$ cat src/rtl/fifo_step_player.sv
// Motion FIFO consumer: pops (step mask, dwell) records and plays each one out as
// a step pulse of PULSE_CYCLES cycles, followed by a dwell gap of dwell*TICK_DIV cycles.
module fifo_step_player #(
    parameter int WORD_SIZE    = 8,
    parameter int CHANNELS     = 8,
    parameter int PULSE_CYCLES = 12,
    parameter int TICK_DIV     = 12
) (
    input  logic                   clk,
    input  logic                   reset,
    input  logic                   enable,
    input  logic                   fifo_empty,
    input  logic [2*WORD_SIZE-1:0] fifo_data,
    output logic                   fifo_read_en,
    output logic [CHANNELS-1:0]    steps,
    output logic                   busy,
    output logic                   underrun,
    output logic [15:0]            records_done
);

    // state | meaning
    // IDLE  | waiting for enable and a queued record
    // FETCH | pop request to the FIFO
    // LATCH | popped record on fifo_data, load mask and pulse timer
    // PULSE | step pins high, pulse timer counting down
    // GAP   | step pins low, dwell timer counting down
    typedef enum logic [2:0] {IDLE, FETCH, LATCH, PULSE, GAP} state_t;

    localparam int DW_W  = WORD_SIZE + $clog2(TICK_DIV + 1);
    localparam int PC_W  = $clog2(PULSE_CYCLES + 1);
    localparam int CNT_W = (DW_W > PC_W) ? DW_W : PC_W;

    state_t               state;
    state_t               state_next;
    logic [CNT_W-1:0]     cnt;
    logic [CNT_W-1:0]     gap_load;
    logic [WORD_SIZE-1:0] dwell_q;
    logic                 done;

    // Full-width product so the largest dwell is never truncated.
    assign gap_load = CNT_W'(dwell_q) * CNT_W'(TICK_DIV);

    always_comb begin
        state_next   = state;
        done         = 1'b0;
        fifo_read_en = 1'b0;
        unique case (state)
            IDLE:  if (enable && !fifo_empty) state_next = FETCH;
            FETCH: begin
                fifo_read_en = !fifo_empty && !reset;
                state_next   = LATCH;
            end
            LATCH: state_next = PULSE;
            PULSE: begin
                if (cnt == '0) begin
                    if (dwell_q == '0) done = 1'b1;
                    else               state_next = GAP;
                end
            end
            GAP:   if (cnt <= CNT_W'(1)) done = 1'b1;
            default: state_next = IDLE;
        endcase
        if (done) state_next = (enable && !fifo_empty) ? FETCH : IDLE;
    end

    always_ff @(posedge clk) begin
        if (reset) begin
            state        <= IDLE;
            steps        <= '0;
            busy         <= 1'b0;
            underrun     <= 1'b0;
            records_done <= '0;
            cnt          <= '0;
            dwell_q      <= '0;
        end else begin
            state <= state_next;
            busy  <= (state_next != IDLE);
            unique case (state)
                LATCH: begin
                    steps   <= fifo_data[CHANNELS-1:0];
                    dwell_q <= fifo_data[2*WORD_SIZE-1:WORD_SIZE];
                    cnt     <= CNT_W'(PULSE_CYCLES - 1);
                end
                PULSE: begin
                    if (cnt == '0) begin
                        steps <= '0;
                        cnt   <= gap_load;
                    end else begin
                        cnt <= cnt - 1'b1;
                    end
                end
                GAP:   if (cnt != '0) cnt <= cnt - 1'b1;
                default: ;
            endcase
            if (done) records_done <= records_done + 16'd1;
            underrun <= enable ? (underrun | (done && fifo_empty)) : 1'b0;
        end
    end

endmodule

$ cat config.mk
export PLATFORM = asap7
export DESIGN_NAME = fifo_step_player
export DESIGN_NICKNAME = d
export VERILOG_FILES = /design/src/rtl/fifo_step_player.sv
export SDC_FILE = /design/constraint.sdc
export NUM_CORES = 1
export LEC_CHECK = 0
export BUFFER_PORTS_ARGS = -buffer_cell BUFx2_ASAP7_75t_R
export CORE_MARGIN = 2.5
export CORE_UTILIZATION = 58
export CORNER = BC
export DETAILED_ROUTE_END_ITERATION = 6
export PLACE_DENSITY = 0.89
export REMOVE_ABC_BUFFERS = 1
export SKIP_CTS_REPAIR_TIMING = 1
export SYNTH_ARGS = -nofsm -noshare
export SYNTH_HDL_FRONTEND = slang
export SYNTH_SLANG_ARGS = --single-unit
export TNS_END_PERCENT = 1
$ cat constraint.sdc
# times in ps, capacitances in fF
create_clock -name clk -period 285 [get_ports clk]
set_clock_uncertainty 20 [all_clocks]
set_input_delay 14.25 -clock clk [delete_from_list [all_inputs] [get_ports clk]]
set_output_delay 14.25 -clock clk [all_outputs]
set_load 2 [all_outputs]
==> flow_summary.toml, run 1 <==
[routing]
ant_nets = 0
wl_m4_um = 82
drc = 0
drt_pre_antenna_iters = 4
vias = 3608
wl_m2_um = 336
routed_wl_um = 951
wire_per_inst_um = 1.81
dr_wl_m3_um = 497
vias_per_cell = 6.86
drtIter0Drc = 62

[logic_synthesis]
synthFlopType = "DFFHQNx1"
ys_async_sr_fraction_pct = 0
synth.distinct_cells = 33
syn_inst = 357
ys_seq_area_share_pct = 33.2
synth-seq-cells = 49
ys_warn_count = 1
syn_area_um2 = 43.1
avgSynthCellArea_um2 = 0.121

[timing]
finalCritPeriodShare_pct = 91.0
hold_viol = 0
min_period_ps = 259
setup_viol = 0
tightest_slew_ps = 74.3
rsz0062_at_grt = "no"
finalMaxSlewViolations = 0
setup-tns-final_ps = 0
timing.hold.ws_ps = 3.99
relSlewSlack_pct = 76.8
fmax_mhz = 3860

[die]
die-area_um2 = 185
start_util_pct = 60.3
rows = 31
ios = 47
core_um2 = 71.4
fp.dieW_um = 13.6
die_h_um = 13.6

[global_route]
grt_pass1_wl_um = 1350
grt_max_degree = 22
grt_usage_pct = 5.45
grt-ovfl-total = 0
first_global_vias = 3021

[finish]
fin_area_um2 = 52.8
antennaDiodeCount = 0
nNetsFinal = 483
drive_above_1_share_pct = 44.2
fill_cells = 350
area_delta_synth_final_pct = 22.6

[clock_network]
cts_buffers = 5
numClockSinks = 49
cts_buffer_depth = 2
cts_tree = "done"
cts_root_buffer = "BUFx2"
cts_max_level = 2
path_clk_slew_ps = 34
clk-insertion-delay-late_ps = 43

[flow_run]
maxCapViolCount = 0

[setup_path]
critPathMaxFanout = 12
path_class = "reg -> reg"
path_common_cell = "AND4x1"
crit_path_end_kind = "register"
cp_cell_sequence = "AND4x1 > AND5x2 > BUFx3 > AND4x1 > OR3x1 > AO21x1 > OA211x2"
crit_required_ps = 299
worstSetupStartpointType = "register"
critPathMaxStageDelay_ps = 51
cp.arrival_ps = 274
cp_slowest_cell = "DFFHQNx1"

[placement]
hpwl_um = 646
io_buffers = 46
placed_area_um2 = 47.3
gp_congestion = 0.534

[power]
powerDensity_nw_per_um2 = 13200
leakagePower_uw = 0.0356
peakVddDrop_mv = 4.00

[outcome]
status = "completed"

[hold_path]
hold_class = "in -> reg"
cell usage after synthesis (3+ instances only):
cell      count  share of area, %
AND2x2       14               2.8
AND3x1       22               4.5
AND4x1        8               1.9
AO21x1       23               4.7
AO221x1       4               1.4
AO32x1        3              0.81
AOI211x1      3               1.2
AOI21x1      16               4.3
BUFx2        20               3.4
DFFHQNx1     49                33
INVx1        49               5.0
NAND2x1      20               4.1
NOR2x1        6               1.2
OA211x2      16               4.3
OA21x2       11               2.6
OAI21x1      12               3.2
OR2x2        11               2.2
OR3x1        29               5.9
OR4x1         6               1.4
OR5x1         4               1.1
XNOR2x2      13               4.8
report_power, final:
part	switching (uW)	total (uW)	internal, uW
logic	122	253	131
clock network	88.1	140	52.2
registers	17.3	302	284
total	228	695	467
area by class of cell:
| cell class | instances | area, um^2 | area share, % |
|---|---|---|---|
| multi-input combinational | 236 | 24.8 | 47.0 |
| sequential | 49 | 14.3 | 27.0 |
| inverter | 49 | 2.14 | 4.06 |
| clock inverter | 2 | 0.146 | 0.276 |
| timing repair buffer | 122 | 9.04 | 17.1 |
| tap | 62 | 1.81 | 3.42 |
| clock buffer | 6 | 0.598 | 1.13 |
worst max-delay path, delay by kind of cell, from the launching register on:
| family | cells | cell delay (ps) |
|---|---|---|
| compound gates | 2 | 31 |
| flops | 1 | 51 |
| buf+inv | 1 | 23 |
| simple gates | 4 | 124 |
cells by family (layout without fill, tap and decap cells):
logic type | count (synthesis) | in the layout | synth area share [%]
and+or+nand+nor | 131 | 131 | 28.9
AOI/OAI and AO/OA | 90 | 90 | 23.1
DFF | 49 | 49 | 33.2
buffers and inverters | 72 | 179 | 9.24
xor gates and xnor gates | 15 | 15 | 5.58
registers in the layout (all words and copies together), names as in the netlist:
signal        count
underrun          1
dwell_q           8
state             3
busy              1
records_done     16
steps             8
cnt              12
cell usage in the layout, fill, tap and decap left out, drive strengths merged:
cell      n
AND4     10
OR4       6
AO221     4
AOI211    3
NAND3     2
AO32      3
BUF     128
AO21     24
NAND2    20
INV      51
XNOR2    13
DFFHQN   49
OAI21    12
AOI21    16
AND2     16
OA21     11
OR5       4
AND5      3
NOR2      7
AND3     23
OR3      29
OR2      11
XOR2      2
OAI22     1
OA211    16
worst paths after layout:
| path | cells past startpoint | to | startpoint | slack, ps |
|---|---|---|---|---|
| min | 5 | dwell_q[0] | fifo_data[8] | 4 |
| max | 7 | cnt[10] | cnt[0] | 26 |
| min reg2reg | 1 | records_done[7] | records_done[7] | 26 |
| max reg2reg | 7 | cnt[10] | cnt[0] | 26 |
stage by stage:
step / std cells / power, uW / utilization (%) / worst slack [ps]
5_1_grt: 526 / 712 / 74.0 / 19.9
3_3_place_gp: 452 / 535 / 66.2 / 35.1
3_5_place_dp: 452 / 536 / 66.2 / 30.8
2_1_floorplan: 334 / 498 / - / 25.6
4_1_cts: 460 / 667 / 67.3 / 29.7
6_report: 526 / 695 / 74.0 / 25.8
metal layers:
metal	track usage [%]	part of all wire, %	up-vias
M1	-	-	1441
M2	11.2	35	1906
M3	11.7	52	220
M4	1.56	8.6	41
M5	1.75	3.7	0
M6	0	0	0
M7	0	0	-
No activity file was read; power rests on OpenSTA's default activity.
==> run 2: changes to the inputs <==
==> constraint.sdc (replaced) <==
# times in ps, capacitances in fF
create_clock -name clk -period 240 [get_ports clk]
set_clock_uncertainty 20 [all_clocks]
set_input_delay 12 -clock clk [delete_from_list [all_inputs] [get_ports clk]]
set_output_delay 12 -clock clk [all_outputs]
set_load 2 [all_outputs]
==> run 2 against run 1 <==
  * Sequential power rose by 17%
  * Combinational power up 26%
  * Core utilization up 3.3 points
  * Largest power group unchanged
  * Highest routed layer unchanged
  * Critical endpoint is now records_done[11]
==> flow_summary.toml, run 2 (same netlist as run 1, synthesis figures left out) <==
[outcome]
status = "completed"

[routing]
drt_pre_antenna_iters = 4
drc = 0
routed_wl_um = 998
drtIter0Drc = 91
wire_per_inst_um = 1.82
vias = 3722
ant_nets = 0
vias_per_cell = 6.78

[setup_path]
path_class = "reg -> reg"
worstSetupStartpointType = "register"
crit_path_end_kind = "register"
cp.arrival_ps = 249
critPathMaxFanout = 6
crit_required_ps = 254

[timing]
finalCritPeriodShare_pct = 97.7
fmax_mhz = 4260
min_period_ps = 235
tightest_slew_ps = 77.6
relSlewSlack_pct = 75.8
finalMaxSlewViolations = 0
rsz0062_at_grt = "no"
hold_viol = 0
setup_viol = 0

[finish]
layout_common_cells = "BUFx2 (116), INVx1 (49), DFFHQNx1 (49)"
fin_area_um2 = 55.2
regMostFlops = "records_done"
reg.largest.list = "records_done x16, cnt x12"
nNetsFinal = 506
multi_input_area_um2 = 24.8
antennaDiodeCount = 0
seq_area_um2 = 14.3
layout_commonest_cell = "BUFx2"
largest_reg_flops = 16
fill_cells = 364
drive_above_1_share_pct = 46.8
area_delta_synth_final_pct = 28.2

[clock_network]
path_clk_slew_ps = 35
cts_buffers = 5
cts_max_level = 2
cts_buffer_depth = 2
clk-insertion-delay-late_ps = 44
cts_root_buffer = "BUFx2"
cts_tree = "done"
numClockSinks = 49

[power]
swShare_pct = 31.4
comb_power_share_pct = 36.4
p_seq_share_pct = 40.4
leakagePower_uw = 0.0392
p_sw_uw = 276
intPower_uw = 602
total_power_uw = 878
p_clk_share_pct = 23.2
powerDensity_nw_per_um2 = 15900
peakVddDrop_mv = 4.66

[global_route]
grt_usage_pct = 5.60
grt-ovfl-total = 0
first_global_vias = 3066
grt_pass1_wl_um = 1390
grt_max_degree = 21

[placement]
io_buffers = 46
hpwl_um = 682
gp_congestion = 0.538
placed_area_um2 = 49.4

[die]
rows = 31
ios = 47
core_um2 = 71.4
die-area_um2 = 185
start_util_pct = 60.3
fp.dieW_um = 13.6
die_h_um = 13.6

[flow_run]
maxCapViolCount = 0

[hold_path]
hold_class = "in -> reg"
run 2: cell count changes in the layout (fill, tap and decap cells not counted), sizes merged:
cell,delta
BUF,+24
INV,-1
run 2: layer usage:
layer	track usage, %	share of wire, %	wire (um)
M6	0	0	0
M4	1.67	10	102
M5	1.52	3.6	36
M2	11.5	33	332
M3	12.2	53	527
M7	0	0	0
run 2: stage by stage:
step / setup TNS [ps] / hold WS (ps) / cells / worst slack, ps / utilization (%)
6_report: 0 / 1.27 / 549 / 5.45 / 77.3
5_1_grt: 0 / 0.852 / 549 / 1.42 / 77.3
4_1_cts: 0 / -43.5 / 483 / 1.93 / 70.5
3_5_place_dp: -0.495 / 4.79 / 475 / -0.495 / 69.1
3_3_place_gp: 0 / 4.73 / 475 / 4.26 / 69.1
2_1_floorplan: -151 / -13.3 / 334 / -19.4 / -
run 2: final timing paths:
kind,startpoint,end,slack [ps],cells after the start
setup / recovery,cnt[4],records_done[11],5,6
hold / removal,fifo_data[13],dwell_q[5],1,5
setup reg to reg,cnt[4],records_done[11],5,6
hold reg to reg,records_done[7],records_done[7],27,1
run 2: worst max-delay path, cell delays in order (launching register included):
cell      delay, ps
DFFHQNx1         45
AND4x2           37
AND4x1           29
AND3x1           29
OA211x2          31
AO21x1           16
AND3x1           18
run 2: power by group through the flow:
stage	clock (uW)	sequential (uW)	combinational [uW]
detailed placement	0	366	286
finish	204	354	320
floorplan	0	378	213
global route	210	356	331
global placement	0	366	285
CTS	202	354	288
run 2: layout make-up:
| class | count | area share [%] |
|---|---|---|
| Timing Repair Buffer | 145 | 20.2 |
| Clock inverter | 1 | 0.132 |
| Inverter | 49 | 3.88 |
| Clock buffer | 7 | 1.66 |
| Sequential cell | 49 | 25.9 |
| Tap cell | 62 | 3.27 |
| Multi-Input combinational cell | 236 | 44.9 |
==> run 3: changes to the inputs <==
--- a/config.mk
+++ b/config.mk
@@ -5,9 +5,10 @@
 export SDC_FILE = /design/constraint.sdc
 export NUM_CORES = 1
 export LEC_CHECK = 0
+export ABC_AREA = 1
 export BUFFER_PORTS_ARGS = -buffer_cell BUFx2_ASAP7_75t_R
 export CORE_MARGIN = 2.5
-export CORE_UTILIZATION = 58
+export CORE_UTILIZATION = 59
 export CORNER = BC
 export DETAILED_ROUTE_END_ITERATION = 6
 export PLACE_DENSITY = 0.89
==> run 3 against run 2 <==
  * Cell area is 10% higher
  * Critical path type unchanged
  * Final cell count is 9.8% higher
  * Non-clock buffer count is 9 lower
  * Synthesized cell count is 15% higher
  * Sequential power hardly changed
  * Largest power group unchanged
  * Combinational power is 7.5% higher
  * Global-route usage is 0.082 points lower
  * Routed wire length is 26% higher
  * Worst hold slack better by 1.7 ps
==> flow_summary.toml, run 3 <==
[setup_path]
cp.arrival_ps = 254
critPathMaxFanout = 8
path_class = "reg -> reg"
rr_worst_depth = 8
worstSetupStartpointType = "register"
crit_required_ps = 257
crit_path_end_kind = "register"

[routing]
drt_pre_antenna_iters = 4
drtIter0Drc = 120
vias_per_cell = 6.70
drc = 0
wire_per_inst_um = 2.08
ant_nets = 0
routed_wl_um = 1250
vias = 4041

[timing]
tightest_slew_ps = 122
setup-tns-final_ps = 0
relSlewSlack_pct = 61.8
hold_viol = 0
finalCritPeriodShare_pct = 99.0
finalMaxSlewViolations = 0
fmax_mhz = 4210
setup_viol = 0
min_period_ps = 238

[logic_synthesis]
ys_async_sr_fraction_pct = 0
ys_warn_count = 1
synthFlopType = "DFFHQNx1"
synthTopCellsByArea = "DFFHQNx1 (29%), NAND2x1 (10%), AOI21x1 (9.2%)"
synth.distinct_cells = 31
ys_seq_area_share_pct = 28.9
synth-seq-cells = 49
syn_inst = 409
syn_area_um2 = 49.4
synth.most_common_cell = "INVx1"
avgSynthCellArea_um2 = 0.121
synth_top_cell_area_share_pct = 28.9
ys_top_cells_by_count = "INVx1 (59), NAND2x1 (58), DFFHQNx1 (49), NOR2x1 (40), AOI21x1 (39)"
yosysTopAreaCell = "DFFHQNx1"

[finish]
area_delta_synth_final_pct = 23.6
nNetsFinal = 557
layout_commonest_cell = "BUFx2"
layout_common_cells = "BUFx2 (121), INVx1 (59), NAND2x1 (58)"
fin_area_um2 = 61.0
antennaDiodeCount = 0
drive_above_1_share_pct = 40.4
regMostFlops = "records_done"
reg.largest.list = "records_done x16, cnt x12"
fin_cells = 603
largest_reg_flops = 16

[die]
core_um2 = 80.8
rows = 33
ios = 47
die_h_um = 14.1
fp.dieW_um = 14.1
die-area_um2 = 200
start_util_pct = 61.1

[power]
peakVddDrop_mv = 3.81
powerDensity_nw_per_um2 = 14100
total_power_uw = 861
leakagePower_uw = 0.0399

[placement]
gp_congestion = 0.563
placed_area_um2 = 55.1
io_buffers = 46
dp.cells = 525
hpwl_um = 726

[clock_network]
path_clk_slew_ps = 35
cts_root_buffer = "BUFx2"
numClockSinks = 49
cts_buffers = 5
cts_buffer_depth = 2
clk-insertion-delay-late_ps = 44
cts_max_level = 2
cts_tree = "done"

[hold_path]
hold_class = "in -> reg"
holdPathStages = 6

[global_route]
grt_max_degree = 39
grt_pass1_wl_um = 1480
grt-ovfl-total = 0
first_global_vias = 3258
grt_usage_pct = 5.51

[flow_run]
maxCapViolCount = 0

[outcome]
status = "completed"
[run 3: final timing paths]
| kind | startpoint | to | slack [ps] |
|---|---|---|---|
| min | enable | state[0] | 3 |
| max | cnt[2] | steps[2] | 2 |
| min reg2reg | steps[5] | steps[5] | 29 |
| max reg2reg | cnt[2] | steps[2] | 2 |
[run 3: critical path, stage by stage (launching register included)]
cell	delay, ps
DFFHQNx1	44
NAND2x1	20
NOR2x2	20
NAND2x2	26
NOR3x2	16
NOR2x1	40
AOI22x1	15
NOR2x1	10
BUFx2	16
[run 3: kinds of logic (layout without fill, tap and decap cells)]
family / count (synthesis) / after routing / synth area share [%]
compound gates: 114 / 114 / 25.8
xor+xnor: 21 / 21 / 6.82
buf+inv: 77 / 205 / 8.33
flops: 49 / 49 / 28.9
simple gates: 148 / 148 / 30.2
[run 3: per-stage QoR]
step	hold slack, ps	utilization (%)	worst slack, ps
3_5_place_dp	8.15	68.1	10.7
4_1_cts	-40.2	69.0	2.34
2_1_floorplan	-13.3	-	-6.82
6_report	2.99	75.5	2.40
5_1_grt	3.27	75.5	-4.18
3_3_place_gp	7.85	68.1	14.7
[run 3: routing by layer]
layer / share of wire, % / wire [um] / global-route usage, %
M2: 31 / 388 / 11.3
M3: 54 / 671 / 11.0
M4: 12 / 155 / 3.44
M5: 3.1 / 39 / 1.02
M6: 0 / 0 / 0
M7: 0 / 0 / 0
[run 3: where the power goes]
group	internal, uW	switching (uW)
sequential	335	20.8
clock	59.3	103
combinational	150	194
[run 3: area by class of cell]
class                   instances  area, um^2
clock buffers                   6       0.598
flip-flops and latches         49        14.3
well taps                      66        1.92
inverters                      62        2.77
clock inverters                 1      0.0729
multi-input cells             283        31.0
repair buffers                136        10.3
fillers                       287        19.8
